<file path="src/rtl/calc_pkg.sv">
// Shared calculator definitions: segment glyphs and helpers
// used by the display scanner.
package calc_pkg;

  localparam logic [6:0] SEG_BLANK = 7'b0000000;
  localparam logic [6:0] SEG_E     = 7'b1001111;

  typedef enum logic [1:0] {
    GLYPH_DIGIT,
    GLYPH_BLANK,
    GLYPH_ERR
  } glyph_e;

  // Segments {a,b,c,d,e,f,g}, bit6 = a; non-BCD codes show '9'.
  function automatic logic [6:0] bcd2segments(input logic [3:0] d);
    logic [6:0] s;
    case (d)
      4'd0:    s = 7'b1111110;
      4'd1:    s = 7'b0110000;
      4'd2:    s = 7'b1101101;
      4'd3:    s = 7'b1111001;
      4'd4:    s = 7'b0110011;
      4'd5:    s = 7'b1011011;
      4'd6:    s = 7'b1011111;
      4'd7:    s = 7'b1110000;
      4'd8:    s = 7'b1111111;
      default: s = 7'b1111011;
    endcase
    return s;
  endfunction

  function automatic logic [6:0] seg_polarity(
    input logic [6:0] seg,
    input logic       active_low
  );
    return active_low ? ~seg : seg;
  endfunction

endpackage

</file>
<file path="src/rtl/calc_scan_timer.sv">
// Slot and digit-position counters for the display scanner,
// with the per-slot anode blanking window and frame pulse.
module calc_scan_timer #(
  parameter int ScanDiv     = 1000,
  parameter int NumDigits   = 8,
  parameter int BlankCycles = 2
) (
  input  logic                         clk_i,
  input  logic                         rst_i,
  output logic [$clog2(NumDigits)-1:0] digit_o,
  output logic                         blank_o,
  output logic                         frame_o
);

  localparam int SW = $clog2(ScanDiv);
  localparam int DW = $clog2(NumDigits);

  localparam logic [SW-1:0] SLOT_LAST = SW'(ScanDiv - 1);
  localparam logic [DW-1:0] DIG_LAST  = DW'(NumDigits - 1);
  localparam logic [SW-1:0] BLANK_END = SW'(BlankCycles);

  logic [SW-1:0] slot_q, slot_d;
  logic [DW-1:0] digit_q, digit_d;

  // Slot counter wraps every ScanDiv cycles and steps the digit.
  always_comb begin
    slot_d  = slot_q + 1'b1;
    digit_d = digit_q;
    if (slot_q == SLOT_LAST) begin
      slot_d  = '0;
      digit_d = (digit_q == DIG_LAST) ? '0 : digit_q + 1'b1;
    end
  end

  // Counter state.
  always_ff @(posedge clk_i or posedge rst_i) begin
    if (rst_i) begin
      slot_q  <= '0;
      digit_q <= '0;
    end else begin
      slot_q  <= slot_d;
      digit_q <= digit_d;
    end
  end

  assign digit_o = digit_q;
  assign blank_o = (slot_q < BLANK_END);
  assign frame_o = (slot_q == SLOT_LAST) && (digit_q == DIG_LAST);

endmodule

</file>
<file path="src/rtl/calc_display_scan.sv">
// Multiplexed 7-segment scanner with a frame-synchronous shadow
// copy of the displayed value and valid/ready loading.
module calc_display_scan
  import calc_pkg::*;
#(
  parameter int NumDigits      = 8,
  parameter int ScanDiv        = 1000,
  parameter int BlankCycles    = 2,
  parameter int SegActiveLow   = 0,
  parameter int AnodeActiveLow = 1
) (
  input  logic                         clk_i,
  input  logic                         rst_i,
  input  logic                         load_valid_i,
  output logic                         load_ready_o,
  input  logic                         sign_i,
  input  logic                         error_i,
  input  logic [$clog2(NumDigits)-1:0] exponent_i,
  input  logic [NumDigits*4-1:0]       significand_i,
  output logic [6:0]                   seg_o,
  output logic                         dp_o,
  output logic [NumDigits-1:0]         an_o,
  output logic                         sign_o,
  output logic                         frame_o
);

  localparam int EW = $clog2(NumDigits);
  localparam int SGW = NumDigits * 4;

  localparam logic SEG_LOW = (SegActiveLow != 0);
  localparam logic AN_LOW  = (AnodeActiveLow != 0);

  localparam logic [6:0] SEG_OFF =
    SEG_LOW ? 7'h7F : 7'h00;
  localparam logic [NumDigits-1:0] AN_OFF =
    AN_LOW ? {NumDigits{1'b1}} : {NumDigits{1'b0}};

  logic [EW-1:0] digit;
  logic          blank;
  logic          frame;

  calc_scan_timer #(
    .ScanDiv    (ScanDiv),
    .NumDigits  (NumDigits),
    .BlankCycles(BlankCycles)
  ) u_timer (
    .clk_i  (clk_i),
    .rst_i  (rst_i),
    .digit_o(digit),
    .blank_o(blank),
    .frame_o(frame)
  );

  logic           pend_full_q, pend_full_d;
  logic           pend_sign_q, pend_sign_d;
  logic           pend_err_q,  pend_err_d;
  logic [EW-1:0]  pend_exp_q,  pend_exp_d;
  logic [SGW-1:0] pend_sig_q,  pend_sig_d;

  logic           shd_sign_q, shd_sign_d;
  logic           shd_err_q,  shd_err_d;
  logic [EW-1:0]  shd_exp_q,  shd_exp_d;
  logic [SGW-1:0] shd_sig_q,  shd_sig_d;

  logic                 accept;

  assign load_ready_o = ~pend_full_q;
  assign accept       = load_valid_i & ~pend_full_q;

  // Pending slot fills on accept; drains to shadow at frame end.
  always_comb begin
    pend_full_d = pend_full_q;
    pend_sign_d = pend_sign_q;
    pend_err_d  = pend_err_q;
    pend_exp_d  = pend_exp_q;
    pend_sig_d  = pend_sig_q;
    shd_sign_d  = shd_sign_q;
    shd_err_d   = shd_err_q;
    shd_exp_d   = shd_exp_q;
    shd_sig_d   = shd_sig_q;
    if (frame && pend_full_q) begin
      shd_sign_d  = pend_sign_q;
      shd_err_d   = pend_err_q;
      shd_exp_d   = pend_exp_q;
      shd_sig_d   = pend_sig_q;
      pend_full_d = 1'b0;
    end
    if (accept) begin
      pend_full_d = 1'b1;
      pend_sign_d = sign_i;
      pend_err_d  = error_i;
      pend_exp_d  = exponent_i;
      pend_sig_d  = significand_i;
    end
  end

  // Pending and shadow value registers.
  always_ff @(posedge clk_i or posedge rst_i) begin
    if (rst_i) begin
      pend_full_q <= 1'b0;
      pend_sign_q <= 1'b0;
      pend_err_q  <= 1'b0;
      pend_exp_q  <= '0;
      pend_sig_q  <= '0;
      shd_sign_q  <= 1'b0;
      shd_err_q   <= 1'b0;
      shd_exp_q   <= '0;
      shd_sig_q   <= '0;
    end else begin
      pend_full_q <= pend_full_d;
      pend_sign_q <= pend_sign_d;
      pend_err_q  <= pend_err_d;
      pend_exp_q  <= pend_exp_d;
      pend_sig_q  <= pend_sig_d;
      shd_sign_q  <= shd_sign_d;
      shd_err_q   <= shd_err_d;
      shd_exp_q   <= shd_exp_d;
      shd_sig_q   <= shd_sig_d;
    end
  end

  int         pos;
  int         ex;
  logic [3:0] cur_dig;
  logic       tail_zero;
  logic       frac_nz;
  logic       val_zero;
  logic       disp_err;

  // Digit under scan plus zero-tail and fraction summaries.
  always_comb begin
    pos       = int'(digit);
    ex        = int'(shd_exp_q);
    disp_err  = shd_err_q || (ex >= NumDigits);
    val_zero  = (shd_sig_q == '0);
    cur_dig   = '0;
    tail_zero = 1'b1;
    frac_nz   = 1'b0;
    for (int i = 0; i < NumDigits; i++) begin
      if (i == pos)
        cur_dig = shd_sig_q[(NumDigits-1-i)*4 +: 4];
      if (i >= pos &&
          shd_sig_q[(NumDigits-1-i)*4 +: 4] != 4'd0)
        tail_zero = 1'b0;
      if (i > ex &&
          shd_sig_q[(NumDigits-1-i)*4 +: 4] != 4'd0)
        frac_nz = 1'b1;
    end
  end

  glyph_e               glyph;
  logic [6:0]           seg_raw;
  logic                 dp_raw;
  logic                 sign_raw;
  logic [NumDigits-1:0] an_raw;

  // Glyph choice for the current position.
  always_comb begin
    glyph = GLYPH_DIGIT;
    unique case (1'b1)
      disp_err && pos == 0:
        glyph = GLYPH_ERR;
      disp_err && pos != 0:
        glyph = GLYPH_BLANK;
      !disp_err && pos > ex && tail_zero:
        glyph = GLYPH_BLANK;
      default:
        glyph = GLYPH_DIGIT;
    endcase
  end

  logic [6:0]           seg_q, seg_d;
  logic                 dp_q,  dp_d;
  logic [NumDigits-1:0] an_q,  an_d;
  logic                 sign_q, sign_d;

  // Raw (active-high) pin values, then pin polarity.
  always_comb begin
    case (glyph)
      GLYPH_ERR:   seg_raw = SEG_E;
      GLYPH_BLANK: seg_raw = SEG_BLANK;
      default:     seg_raw = bcd2segments(cur_dig);
    endcase
    dp_raw   = !disp_err && pos == ex && frac_nz;
    sign_raw = shd_sign_q && !disp_err && !val_zero;
    an_raw   = '0;
    for (int i = 0; i < NumDigits; i++)
      if (!blank && i == NumDigits - 1 - pos)
        an_raw[i] = 1'b1;
    seg_d  = seg_polarity(seg_raw, SEG_LOW);
    dp_d   = dp_raw ^ SEG_LOW;
    an_d   = AN_LOW ? ~an_raw : an_raw;
    sign_d = sign_raw;
  end

  // Output registers; reset turns every anode off at once.
  always_ff @(posedge clk_i or posedge rst_i) begin
    if (rst_i) begin
      seg_q  <= SEG_OFF;
      dp_q   <= SEG_LOW;
      an_q   <= AN_OFF;
      sign_q <= 1'b0;
    end else begin
      seg_q  <= seg_d;
      dp_q   <= dp_d;
      an_q   <= an_d;
      sign_q <= sign_d;
    end
  end

  assign seg_o   = seg_q;
  assign dp_o    = dp_q;
  assign an_o    = an_q;
  assign sign_o  = sign_q;
  assign frame_o = frame;

endmodule

</file>
<file path="config.mk">
export PLATFORM = ihp-sg13g2
export DESIGN_NAME = calc_display_scan
export DESIGN_NICKNAME = d
export VERILOG_FILES = /design/src/rtl/calc_pkg.sv /design/src/rtl/calc_scan_timer.sv /design/src/rtl/calc_display_scan.sv
export SDC_FILE = /design/constraint.sdc
export NUM_CORES = 1
export LEC_CHECK = 0
export BUFFER_PORTS_ARGS = -buffer_cell sg13g2_buf_4
export CORE_MARGIN = 24
export CORE_UTILIZATION = 38
export CTS_CLUSTER_DIAMETER = 40
export DETAILED_ROUTE_END_ITERATION = 6
export PLACE_DENSITY = 0.63
export SLEW_MARGIN = 20
export SYNTH_ARGS = -nofsm -noshare
export SYNTH_HDL_FRONTEND = slang
export SYNTH_SLANG_ARGS = --single-unit
</file>
<file path="constraint.sdc">
create_clock -name clk_i -period 5.8 [get_ports clk_i]
set_clock_uncertainty 0.2 [all_clocks]
set_input_delay 0 -clock clk_i [delete_from_list [all_inputs] [get_ports clk_i]]
set_output_delay 0 -clock clk_i [all_outputs]
set_load 0.01 [all_outputs]
</file>
---- Yosys cells after proc, flatten, opt, wreduce, memory -nomap -nowiden ----
Memory sizes are Yosys's and may differ from the RTL's.
Cells that the tools add are included.
operators by class
  bitwise operators ....................... 3
  multiplexer cells ....................... 37
  add/subtract/negate cells ............... 3
  reduce and logical (&&, ||, !) cells .... 50
  $lt $le $gt $ge ......................... 16
  eq/ne operators ......................... 19
operators by type and width
  operator               count
  $logic_not 32->1       3
  $logic_and 1x1->1      32
  $mux 4                 8
  $reduce_bool 32->1     1
  $reduce_bool 4->1      8
  $mux 1                 25
  $eq 4x4->1 const A     4
  $pmux 7 s2             1
  $eq 3x3->1 const A     4
  $gt 3x3->1 const A     4
  $add 10x1->10 const B  1
  $eq 10x10->1 const B   1
  $lt 10x2->1 const B    1
  $mux 10                1
  $ge 3x3->1 const A     3
  $eq 3x4->1 const A     2
  $not 8->8              1
  $eq 2x3->1 const A     2
  $ge 1x3->1 const A     2
  $ge 2x3->1 const A     2
  $gt 2x3->1 const A     2
  $eq 2x4->1 const A     1
  $pmux 2 s2             1
  $sub 3x3->4 const A    1
  15 further kinds       17
word-level totals
  output and inout bits ................... 19
  register bits ........................... 105
  input bits .............................. 40
  word-level logic and storage cells ...... 144
  memories kept ........................... 1
  ROM bits ................................ 112
memory list
  name             words  bits a word  read ports  clocked after memory_dff  write ports  RTL line        RTL
  (no name shown)  16     7            1           0                         0            calc_pkg.sv:17  case (d)

---- Logic depth before layout (Yosys ltp) ----
Gate-level depths: netlist of the first run.
  word-level depth ........................ 15
  gate-level depth with buffers ........... 8
  depth with buffers taken out ............ 6

---- Cells and area by module ----
Synthesis of the first run repeated with hierarchy kept, for this count alone.
unflattened totals
  cells, all modules ...................... 370
  area total of the unflattened synthesis .. 8583.9 um^2
by module, submodules not included
  module             sequential area each (um^2)  area an instance (um^2)  times used  cells each
  calc_display_scan  4507.0                       7419.0                   1           306
  calc_scan_timer    636.9                        1164.8                   1           64

---- Worst setup path after synthesis of the first run ----
No wires, ideal clock.
  path kind ............................... register -> register
  start ................................... register u_timer.slot_q[4]
  end ..................................... register shd_sig_q[21]
  path slack .............................. 4.361 ns
  path buffers ............................ 2
  cell stages (with the launch flop) ...... 8
  arrival time ............................ 1.121 ns
  cell sequence ........................... dfrbpq_1 > nor2_2 > nand3_1 > nor3_2 > nand4_1 > buf_4 > buf_8 > mux2_1
on the way
  cells in the longest elaborated chain, start to end .. 3
RTL lines
  what                    RTL line                  RTL
  start, declared         calc_scan_timer.sv:22     logic [SW-1:0] slot_q, slot_d;
  start signal, assigned  calc_scan_timer.sv:41     slot_q <= slot_d;
  $eq 10x10->1            calc_scan_timer.sv:48     assign frame_o = (slot_q == SLOT_LAST) && (digit_q == DIG_LAST);
  $logic_and 1x1->1       calc_scan_timer.sv:48
  $logic_and 1x1->1       calc_display_scan.sv:81   if (frame && pend_full_q) begin
  end signal, assigned    calc_display_scan.sv:118  shd_sig_q <= shd_sig_d;
  end, declared           calc_display_scan.sv:63   logic [SGW-1:0] shd_sig_q, shd_sig_d;
No other way between the ends.
A chain may end at the register's enable or synchronous reset.

---- Worst setup path after layout of the first run ----
  start ................................... register u_timer.digit_q[1], in the netlist u_timer.digit_o[1]
  end ..................................... register seg_q[2], in the netlist seg_o[2]
on the way
  cells in the longest elaborated chain, start to end .. 15
RTL lines
  what                                             RTL line                  RTL
  start, declared                                  calc_scan_timer.sv:23     logic [DW-1:0] digit_q, digit_d;
  start signal, assigned                           calc_scan_timer.sv:42     digit_q <= digit_d;
  $ge 1x3->1                                       calc_display_scan.sv:142  if (i >= pos &&
  $logic_and 1x1->1                                calc_display_scan.sv:142
  $mux 1 (8 in a row)                              calc_display_scan.sv:142
  $logic_and 1x1->1                                calc_display_scan.sv:165  !disp_err && pos > ex && tail_zero:
  $reduce_or 2->1 (no line)                        n/a
  $pmux 2 s2                                       calc_display_scan.sv:160  unique case (1'b1)
  $eq 2x1->1 / $eq 2x2->1 (equally long branches)  calc_display_scan.sv:179  case (glyph)
  $pmux 7 s2 *                                     calc_display_scan.sv:179
  net seg_d[2]                                     calc_display_scan.sv:172  logic [6:0] seg_q, seg_d;
  end signal, assigned                             calc_display_scan.sv:204  seg_q <= seg_d;
  end, declared                                    calc_display_scan.sv:172
The timed path passes the listed nets; every way through them passes the cells marked *.

==> metrics.txt, run 1 <==
diode insertion count for antenna repair 0; CP Max Fanout 8; fill cell count 1111; global-route Metal4 utilization 0; wire length of the first global-routing pass 21400 µm; Final Hold Vio Count 0; Worst setup startpoint u_timer.digit_o[1]; Die X 196 µm; worst vdd rail ir drop 1.79 mV; leading post-synthesis cells by instance count 105 x sg13g2_dfrbpq_1, 78 x sg13g2_mux2_1, 18 x sg13g2_nor2_1; final clock period utilization by the worst path 0.347; violated checks fanout limit; number of buffers inserted by post-CTS setup repair 0; root cell of the clock tree sg13g2_buf_8; Chip Height 196 µm; net count after synthesis 390; synthesized instance count 350; Routed wire per std cell 27.1 µm; LEAKAGE 0.752 µW; final-report setup violation count 0; largest area contributor in the synthesized netlist sg13g2_dfrbpq_1; number of different library cells in the post-synthesis netlist 29; Metal3 Resource Use GR 0.0832; Worst Max-Slew Pin Slew 0.341 ns; total global routing overflow 0; length of the first detailed-routing pass in iterations 4; most used standard cell by instance count after synthesis sg13g2_dfrbpq_1; number of clock buffers inserted by TritonCTS 17; nature of the critical path endpoint flop; synth-to-layout area growth 27.8%; Crit path largest cell delay 0.32 ns; Post-Synthesis Cell Area 8360 µm²; result of the run finished, violations left; required time at the worst-slack endpoint 5.75 ns; cell with the biggest individual delay on the critical path sg13g2_buf_1; count of state elements after synthesis 105; routability cong. 0.501; portion of synthesized cell area occupied by the leading cell type 0.616; max-cap check violation count 0; GRT Resource Usage Total 0.0483; remaining antenna violation count 0; Clk Latency, worst-skew pair 0.29 ns; num tapcells 0; Total Power Consumption 1650 µW; worst slew slack as a fraction of its limit 0.864; final period demand of the worst path 2.01 ns; warnings from Yosys 1; type of the worst setup path reg2reg; routing usage on Metal2 0.113; Initial DRC Count 131; htree depth 4; startpoint class of the critical path flop; number of global-route vias before repair 3204; fraction of layout instances using a drive strength above 1 0.158; vias after detailed routing 2904; mean post-synth cell area 23.9 µm²; classification of the worst-slack hold path in2reg; core area 21200 µm²; number of rows created at floorplan 38; TritonCTS clock tree done; number of antenna violations at the first check in global routing 0; final count of pins violating max slew 0; count of unresolved DRC violations after routing 0; number of buffers between clock root and the deepest sink 2; number of max-fanout violations in the final report 1; Clock Pin Slew Worst Setup and Hold Paths 0.03 ns; Final Routed Wirelength 13200 µm; count of clock tree sinks 105; worst endpoint data arrival time 1.97 ns; largest cells by area after synthesis sg13g2_dfrbpq_1 62%, sg13g2_mux2_1 17%, sg13g2_mux4_1 3.2%, sg13g2_nand2b_1 1.6%, sg13g2_nor2_1 1.6%; top_reg_cell synth sg13g2_dfrbpq_1; number of primary I/O pins 59; Pwr per Cell Area 155 nW/µm²; quantity of hold-fixing buffers added after cts 39; GRT busiest layer Metal2; launch instance of the worst min-delay path significand_i[18]; pin count of the biggest net entering global routing 17; peak clock frequency supported by timing 497 MHz; part of the Yosys area used for sequential elements 0.616; Total Negative Setup Slacks 0 ns; chain of cells forming the critical path buf_1 -> buf_1 -> nor2b_1 -> mux4_1 -> nor3_1 -> nand2b_1 -> a21o_1 -> o21ai_1; unrepaired setup endpoints after global routing no; Port Buffer Count 58; most numerous cell on the critical path sg13g2_buf_1; detailed-route vias per instance 5.95; nets@finish 523; total die area 38500 µm²; post_cts resized 0; starting utilization of the core area 0.394; R2R Path Start u_timer.digit_o[1]; post-route core utilization 0.503; DP Wirelength 10200 µm
==> path summary, 6_finish.rpt <==
| path | endpoint | slack (ns) | depth (start not counted) |
|---|---|---|---|
| max in group asynchronous | pend_sig_q[2] | 4.41 | 6 |
| worst max-delay path | seg_o[2] | 3.79 | 8 |
| worst min-delay path | pend_sig_q[18] | 0.08 | 3 |
| worst max register to register | seg_o[2] | 3.79 | 8 |
| min in group asynchronous | pend_sig_q[5] | 0.21 | 3 |
| worst min register to register | sign_o | 0.08 | 2 |
==> state kept, by name, summed over array words and instances (netlist names) <==
name,flops
u_timer.slot_q,10
sign_o,1
seg_o,7
pend_full_q,1
an_o,8
pend_err_q,1
pend_exp_q,3
disp_err,1
pend_sig_q,32
u_timer.digit_o,3
shd_sign_q,1
shd_exp_q,3
pend_sign_q,1
shd_sig_q,32
dp_o,1
==> logic make-up after synthesis <==
kind of cell,share of synthesized area
and+or+nand+nor,0.104
muxes,0.201
xor gates and xnor gates,0.0243
AOI/OAI and AO/OA,0.0250
DFF,0.616
buffers and inverters,0.0302
==> per-stage QoR <==
| stage | setup WS (ns) | cells | area (µm²) | hold slack, ns |
|---|---|---|---|---|
| 2_1_floorplan | 3.59 | 350 | 8360 | -0.101 |
| 4_1_cts | 3.80 | 488 | 10700 | 0.0553 |
| 5_1_grt | 3.58 | 488 | 10700 | 0.0534 |
| 6_report | 3.79 | 488 | 10700 | 0.0772 |
| 3_3_place_gp | 3.90 | 425 | 9250 | -0.0195 |
| 3_5_place_dp | 3.82 | 425 | 9250 | -0.0168 |
==> power breakdown <==
part	switching [µW]	total (µW)	internal, µW
logic	14.8	48.2	33.4
registers	4.64	986	981
clock network	203	619	416
==> layout by cell type, fill, tap and decap left out, drive strengths merged, types with 7 or more instances in the layout <==
master | Yosys | layout
nor2 | 19 | 19
buf | 14 | 106
nor2b | 11 | 11
nand2 | 10 | 10
nand3 | 9 | 9
a21oi | 7 | 7
inv | 15 | 22
mux4 | 7 | 7
nor4 | 12 | 12
dlygate4sd3 | 0 | 39
o21ai | 12 | 12
nor3 | 7 | 7
nand2b | 15 | 15
dfrbpq | 105 | 105
mux2 | 78 | 78
xnor2 | 9 | 9
==> worst max-delay path: cells and delay by family (launching register included) <==
family,cells,cell delay [ns]
compound gates,2,0.21
buf+inv,2,0.54
flops,1,0.25
mux,1,0.18
simple gates,3,0.48
==> layer usage <==
| layer | wire length, µm | vias to the layer above |
|---|---|---|
| Metal3 | 6190 | 37 |
| Metal4 | 181 | 0 |
| Metal2 | 6850 | 1274 |
| Metal5 | 0 | - |
| Metal1 | - | 1593 |
==> final cells by class <==
type	count	area, µm²	share of cell area
sequential	105	5140	0.482
multi-input combinational	216	2960	0.277
timing repair buffer	128	1700	0.160
clock buffer	17	749	0.0702
inverter	15	81.6	0.00765
clock inverter	7	38.1	0.00357
Note: power is estimated with default switching activity, not from simulation.
==> inputs of run 2 (changes only) <==
--- a/config.mk
+++ b/config.mk
@@ -5,12 +5,13 @@
 export SDC_FILE = /design/constraint.sdc
 export NUM_CORES = 1
 export LEC_CHECK = 0
+export ABC_AREA = 1
 export BUFFER_PORTS_ARGS = -buffer_cell sg13g2_buf_4
 export CORE_MARGIN = 24
 export CORE_UTILIZATION = 38
 export CTS_CLUSTER_DIAMETER = 40
 export DETAILED_ROUTE_END_ITERATION = 6
-export PLACE_DENSITY = 0.63
+export PLACE_DENSITY = 0.64
 export SLEW_MARGIN = 20
 export SYNTH_ARGS = -nofsm -noshare
 export SYNTH_HDL_FRONTEND = slang
==> constraint.sdc (replaced) <==
create_clock -name clk_i -period 1.8 [get_ports clk_i]
set_clock_uncertainty 0.2 [all_clocks]
set_input_delay 0 -clock clk_i [delete_from_list [all_inputs] [get_ports clk_i]]
set_output_delay 0 -clock clk_i [all_outputs]
set_load 0.01 [all_outputs]
==> metrics.txt, run 2 <==
Chip Height 203 µm; cell with the biggest individual delay on the critical path sg13g2_buf_1; final clock period utilization by the worst path 0.897; CP Max Fanout 8; non-filler instance count after layout 646; routability cong. 0.501; htree depth 4; worst slew slack as a fraction of its limit 0.859; remaining antenna violation count 0; Clock Pin Slew Worst Setup and Hold Paths 0.03 ns; num tapcells 0; count of unresolved DRC violations after routing 0; final-report setup violation count 0; total global routing overflow 0; dpl ws 0.205 ns; Post-Synthesis Cell Area 9120 µm²; total die area 41200 µm²; peak clock frequency supported by timing 619 MHz; fill cell count 1327; Metal2 Wirelength 7790 µm; Die X 203 µm; LEAKAGE 0.830 µW; chain of cells forming the critical path buf_1 -> nor2_2 -> nand2_2 -> nor2_1 -> a21oi_1 -> nand2_1 -> nor2_2 -> nand3_1 -> o21ai_1 -> nand2_1 -> nand2_1; largest area contributor in the synthesized netlist sg13g2_dfrbpq_1; nets@finish 681; violated checks fanout limit; Final Hold Vio Count 0; Clk Latency, worst-skew pair 0.29 ns; Worst Hold Slack 0.0449 ns; number of rows created at floorplan 40; synthesized instance count 499; mean post-synth cell area 18.3 µm²; worst vdd rail ir drop 9.90 mV; post-route core utilization 0.489; number of antenna violations at the first check in global routing 0; startpoint class of the critical path flop; setup slack of the most critical reg-to-reg path 0.18 ns; DP Wirelength 12300 µm; Levels on crit path 11; Crit path largest cell delay 0.21 ns; synth-to-layout area growth 25.4%; highest-count cells in the layout ignoring fill and taps 105 x sg13g2_dfrbpq_1, 65 x sg13g2_inv_1, 62 x sg13g2_mux2_1; Worst Max-Slew Pin Slew 0.353 ns; count of state elements after synthesis 105; Metal3 layer wire length in the routed design 7380 µm; part of the Yosys area used for sequential elements 0.564; worst endpoint data arrival time 1.58 ns; wire length of the first global-routing pass 25300 µm; starting utilization of the core area 0.390; Initial DRC Count 229; unrepaired setup endpoints after global routing no; max-cap check violation count 0; count of cells along the worst register-to-register path 11; detailed-route vias per instance 5.58; nature of the critical path endpoint flop; warnings from Yosys 1; largest cells by area after synthesis sg13g2_dfrbpq_1 56%, sg13g2_mux2_1 12%, sg13g2_nand2_1 4.7%, sg13g2_nor2_1 4.5%, sg13g2_inv_1 3.5%; most used standard cell by instance count after synthesis sg13g2_dfrbpq_1; result of the run finished, violations left; most numerous cell on the critical path sg13g2_nand2_1; portion of synthesized cell area occupied by the leading cell type 0.564; number of primary I/O pins 59; leading post-synthesis cells by instance count 105 x sg13g2_dfrbpq_1, 62 x sg13g2_mux2_1, 59 x sg13g2_inv_1, 59 x sg13g2_nand2_1, 57 x sg13g2_nor2_1; fraction of layout instances using a drive strength above 1 0.186; number of global-route vias before repair 3990; R2R Path Start u_timer.digit_o[1]; launch instance of the worst min-delay path load_valid_i; net count after synthesis 539; number of clock buffers inserted by TritonCTS 17; detailed-routed wire length on Metal4 318 µm; registers with the most flip-flops pend_sig_q (32), shd_sig_q (32), u_timer.slot_q (10); number of buffers inserted by post-CTS setup repair 0; pin count of the biggest net entering global routing 17; worst hold path depth 4; root cell of the clock tree sg13g2_buf_8; TritonCTS clock tree done; number of different library cells in the post-synthesis netlist 29; number of max-fanout violations in the final report 1; number of buffers between clock root and the deepest sink 2; post_cts resized 0; Pwr per Cell Area 458 nW/µm²; Routed wire per std cell 24.0 µm; count of clock tree sinks 105; final count of pins violating max slew 0; post-layout worst setup margin 0.185 ns; diode insertion count for antenna repair 0; most common cell after layout, fill and taps aside sg13g2_dfrbpq_1; length of the first detailed-routing pass in iterations 4; vias after detailed routing 3602; classification of the worst-slack hold path in2reg; Port Buffer Count 58; cell total after placement 580; Total Negative Setup Slacks 0 ns; core area 23400 µm²; type of the worst setup path reg2reg; Final Routed Wirelength 15500 µm; top_reg_cell synth sg13g2_dfrbpq_1; buffer and inverter count on the worst path 1; required time at the worst-slack endpoint 1.77 ns; Worst setup startpoint u_timer.digit_o[1]; cell family with the largest share of critical-path delay simple AND/OR/NAND/NOR gates; GRT Resource Usage Total 0.0525; final period demand of the worst path 1.62 ns
## run 2: changes by cell type in the layout (fill, tap and decap cells not counted), moves of 9 or more
cell / previous run / this run
sg13g2_inv_1: 22 / 65
sg13g2_mux2_1: 78 / 62
sg13g2_nand2_1: 10 / 59
sg13g2_nand2_2: 0 / 13
sg13g2_nand2b_1: 15 / 2
sg13g2_nand3_1: 9 / 22
sg13g2_nor2_1: 18 / 57
sg13g2_nor2_2: 1 / 16
sg13g2_nor3_1: 6 / 22
sg13g2_nor4_1: 12 / 3
## run 2: where the power goes
group	internal, µW	switching [µW]	total, µW
clock network	1340	656	2000
registers	3100	0	3100
logic	90.1	46.2	136
total	4530	702	5240
## run 2: stage by stage
| stage | instance area (µm²) | total power, µW |
|---|---|---|
| finish | 11400 | 5240 |
| global route | 11400 | 5360 |
| CTS | 11400 | 5280 |
| detailed placement | 9960 | 3220 |
| global placement | 9960 | 3210 |
| floorplan | 9120 | 3150 |
## run 2: final timing paths
| path | endpoint |
|---|---|
| worst max register to register | seg_o[2] |
| worst min-delay path | pend_sig_q[27] |
| worst max-delay path | seg_o[2] |
| worst min register to register | u_timer.slot_q[0] |
| min in group asynchronous | pend_sig_q[31] |
| max in group asynchronous | pend_sig_q[12] |
## run 2: metal layers
| metal | global-route usage | up-vias | share of wire |
|---|---|---|---|
| Metal3 | 0.0898 | 43 | 0.48 |
| Metal4 | 0 | 0 | 0.021 |
| Metal1 | - | 1980 | - |
| Metal2 | 0.124 | 1579 | 0.50 |
| Metal5 | 0 | - | 0 |
## run 2: cell families after synthesis
| family | after synthesis | share of synthesized area |
|---|---|---|
| XOR/XNOR | 5 | 0.00796 |
| flip-flops | 105 | 0.564 |
| AND/OR/NAND/NOR | 212 | 0.197 |
| buffers and inverters | 83 | 0.0754 |
| AO/OA/AOI/OAI | 32 | 0.0322 |
| multiplexers | 62 | 0.123 |
## run 2: what timing repair did
item | CTS | global route
hold buffers | 42 | 0
setup endpoints to repair | 0 | 0
hold endpoints to repair | 56 | 0
## run 2: final cells by class
type                       count  area, µm²  share of cell area
clock buffer                  17        749              0.0655
clock inverter                 7       38.1             0.00333
sequential                   105       5140               0.450
inverter                      64        374              0.0327
timing repair buffer         142       1850               0.161
multi-input combinational    311       3290               0.287
## run 2: worst register-to-register path: cells and delay by family, from the launching register on
kind	cells	stage delay [ns]
AND/OR/NAND/NOR	8	0.71
buffers and inverters	1	0.21
flip-flops	1	0.19
AO/OA/AOI/OAI	2	0.18
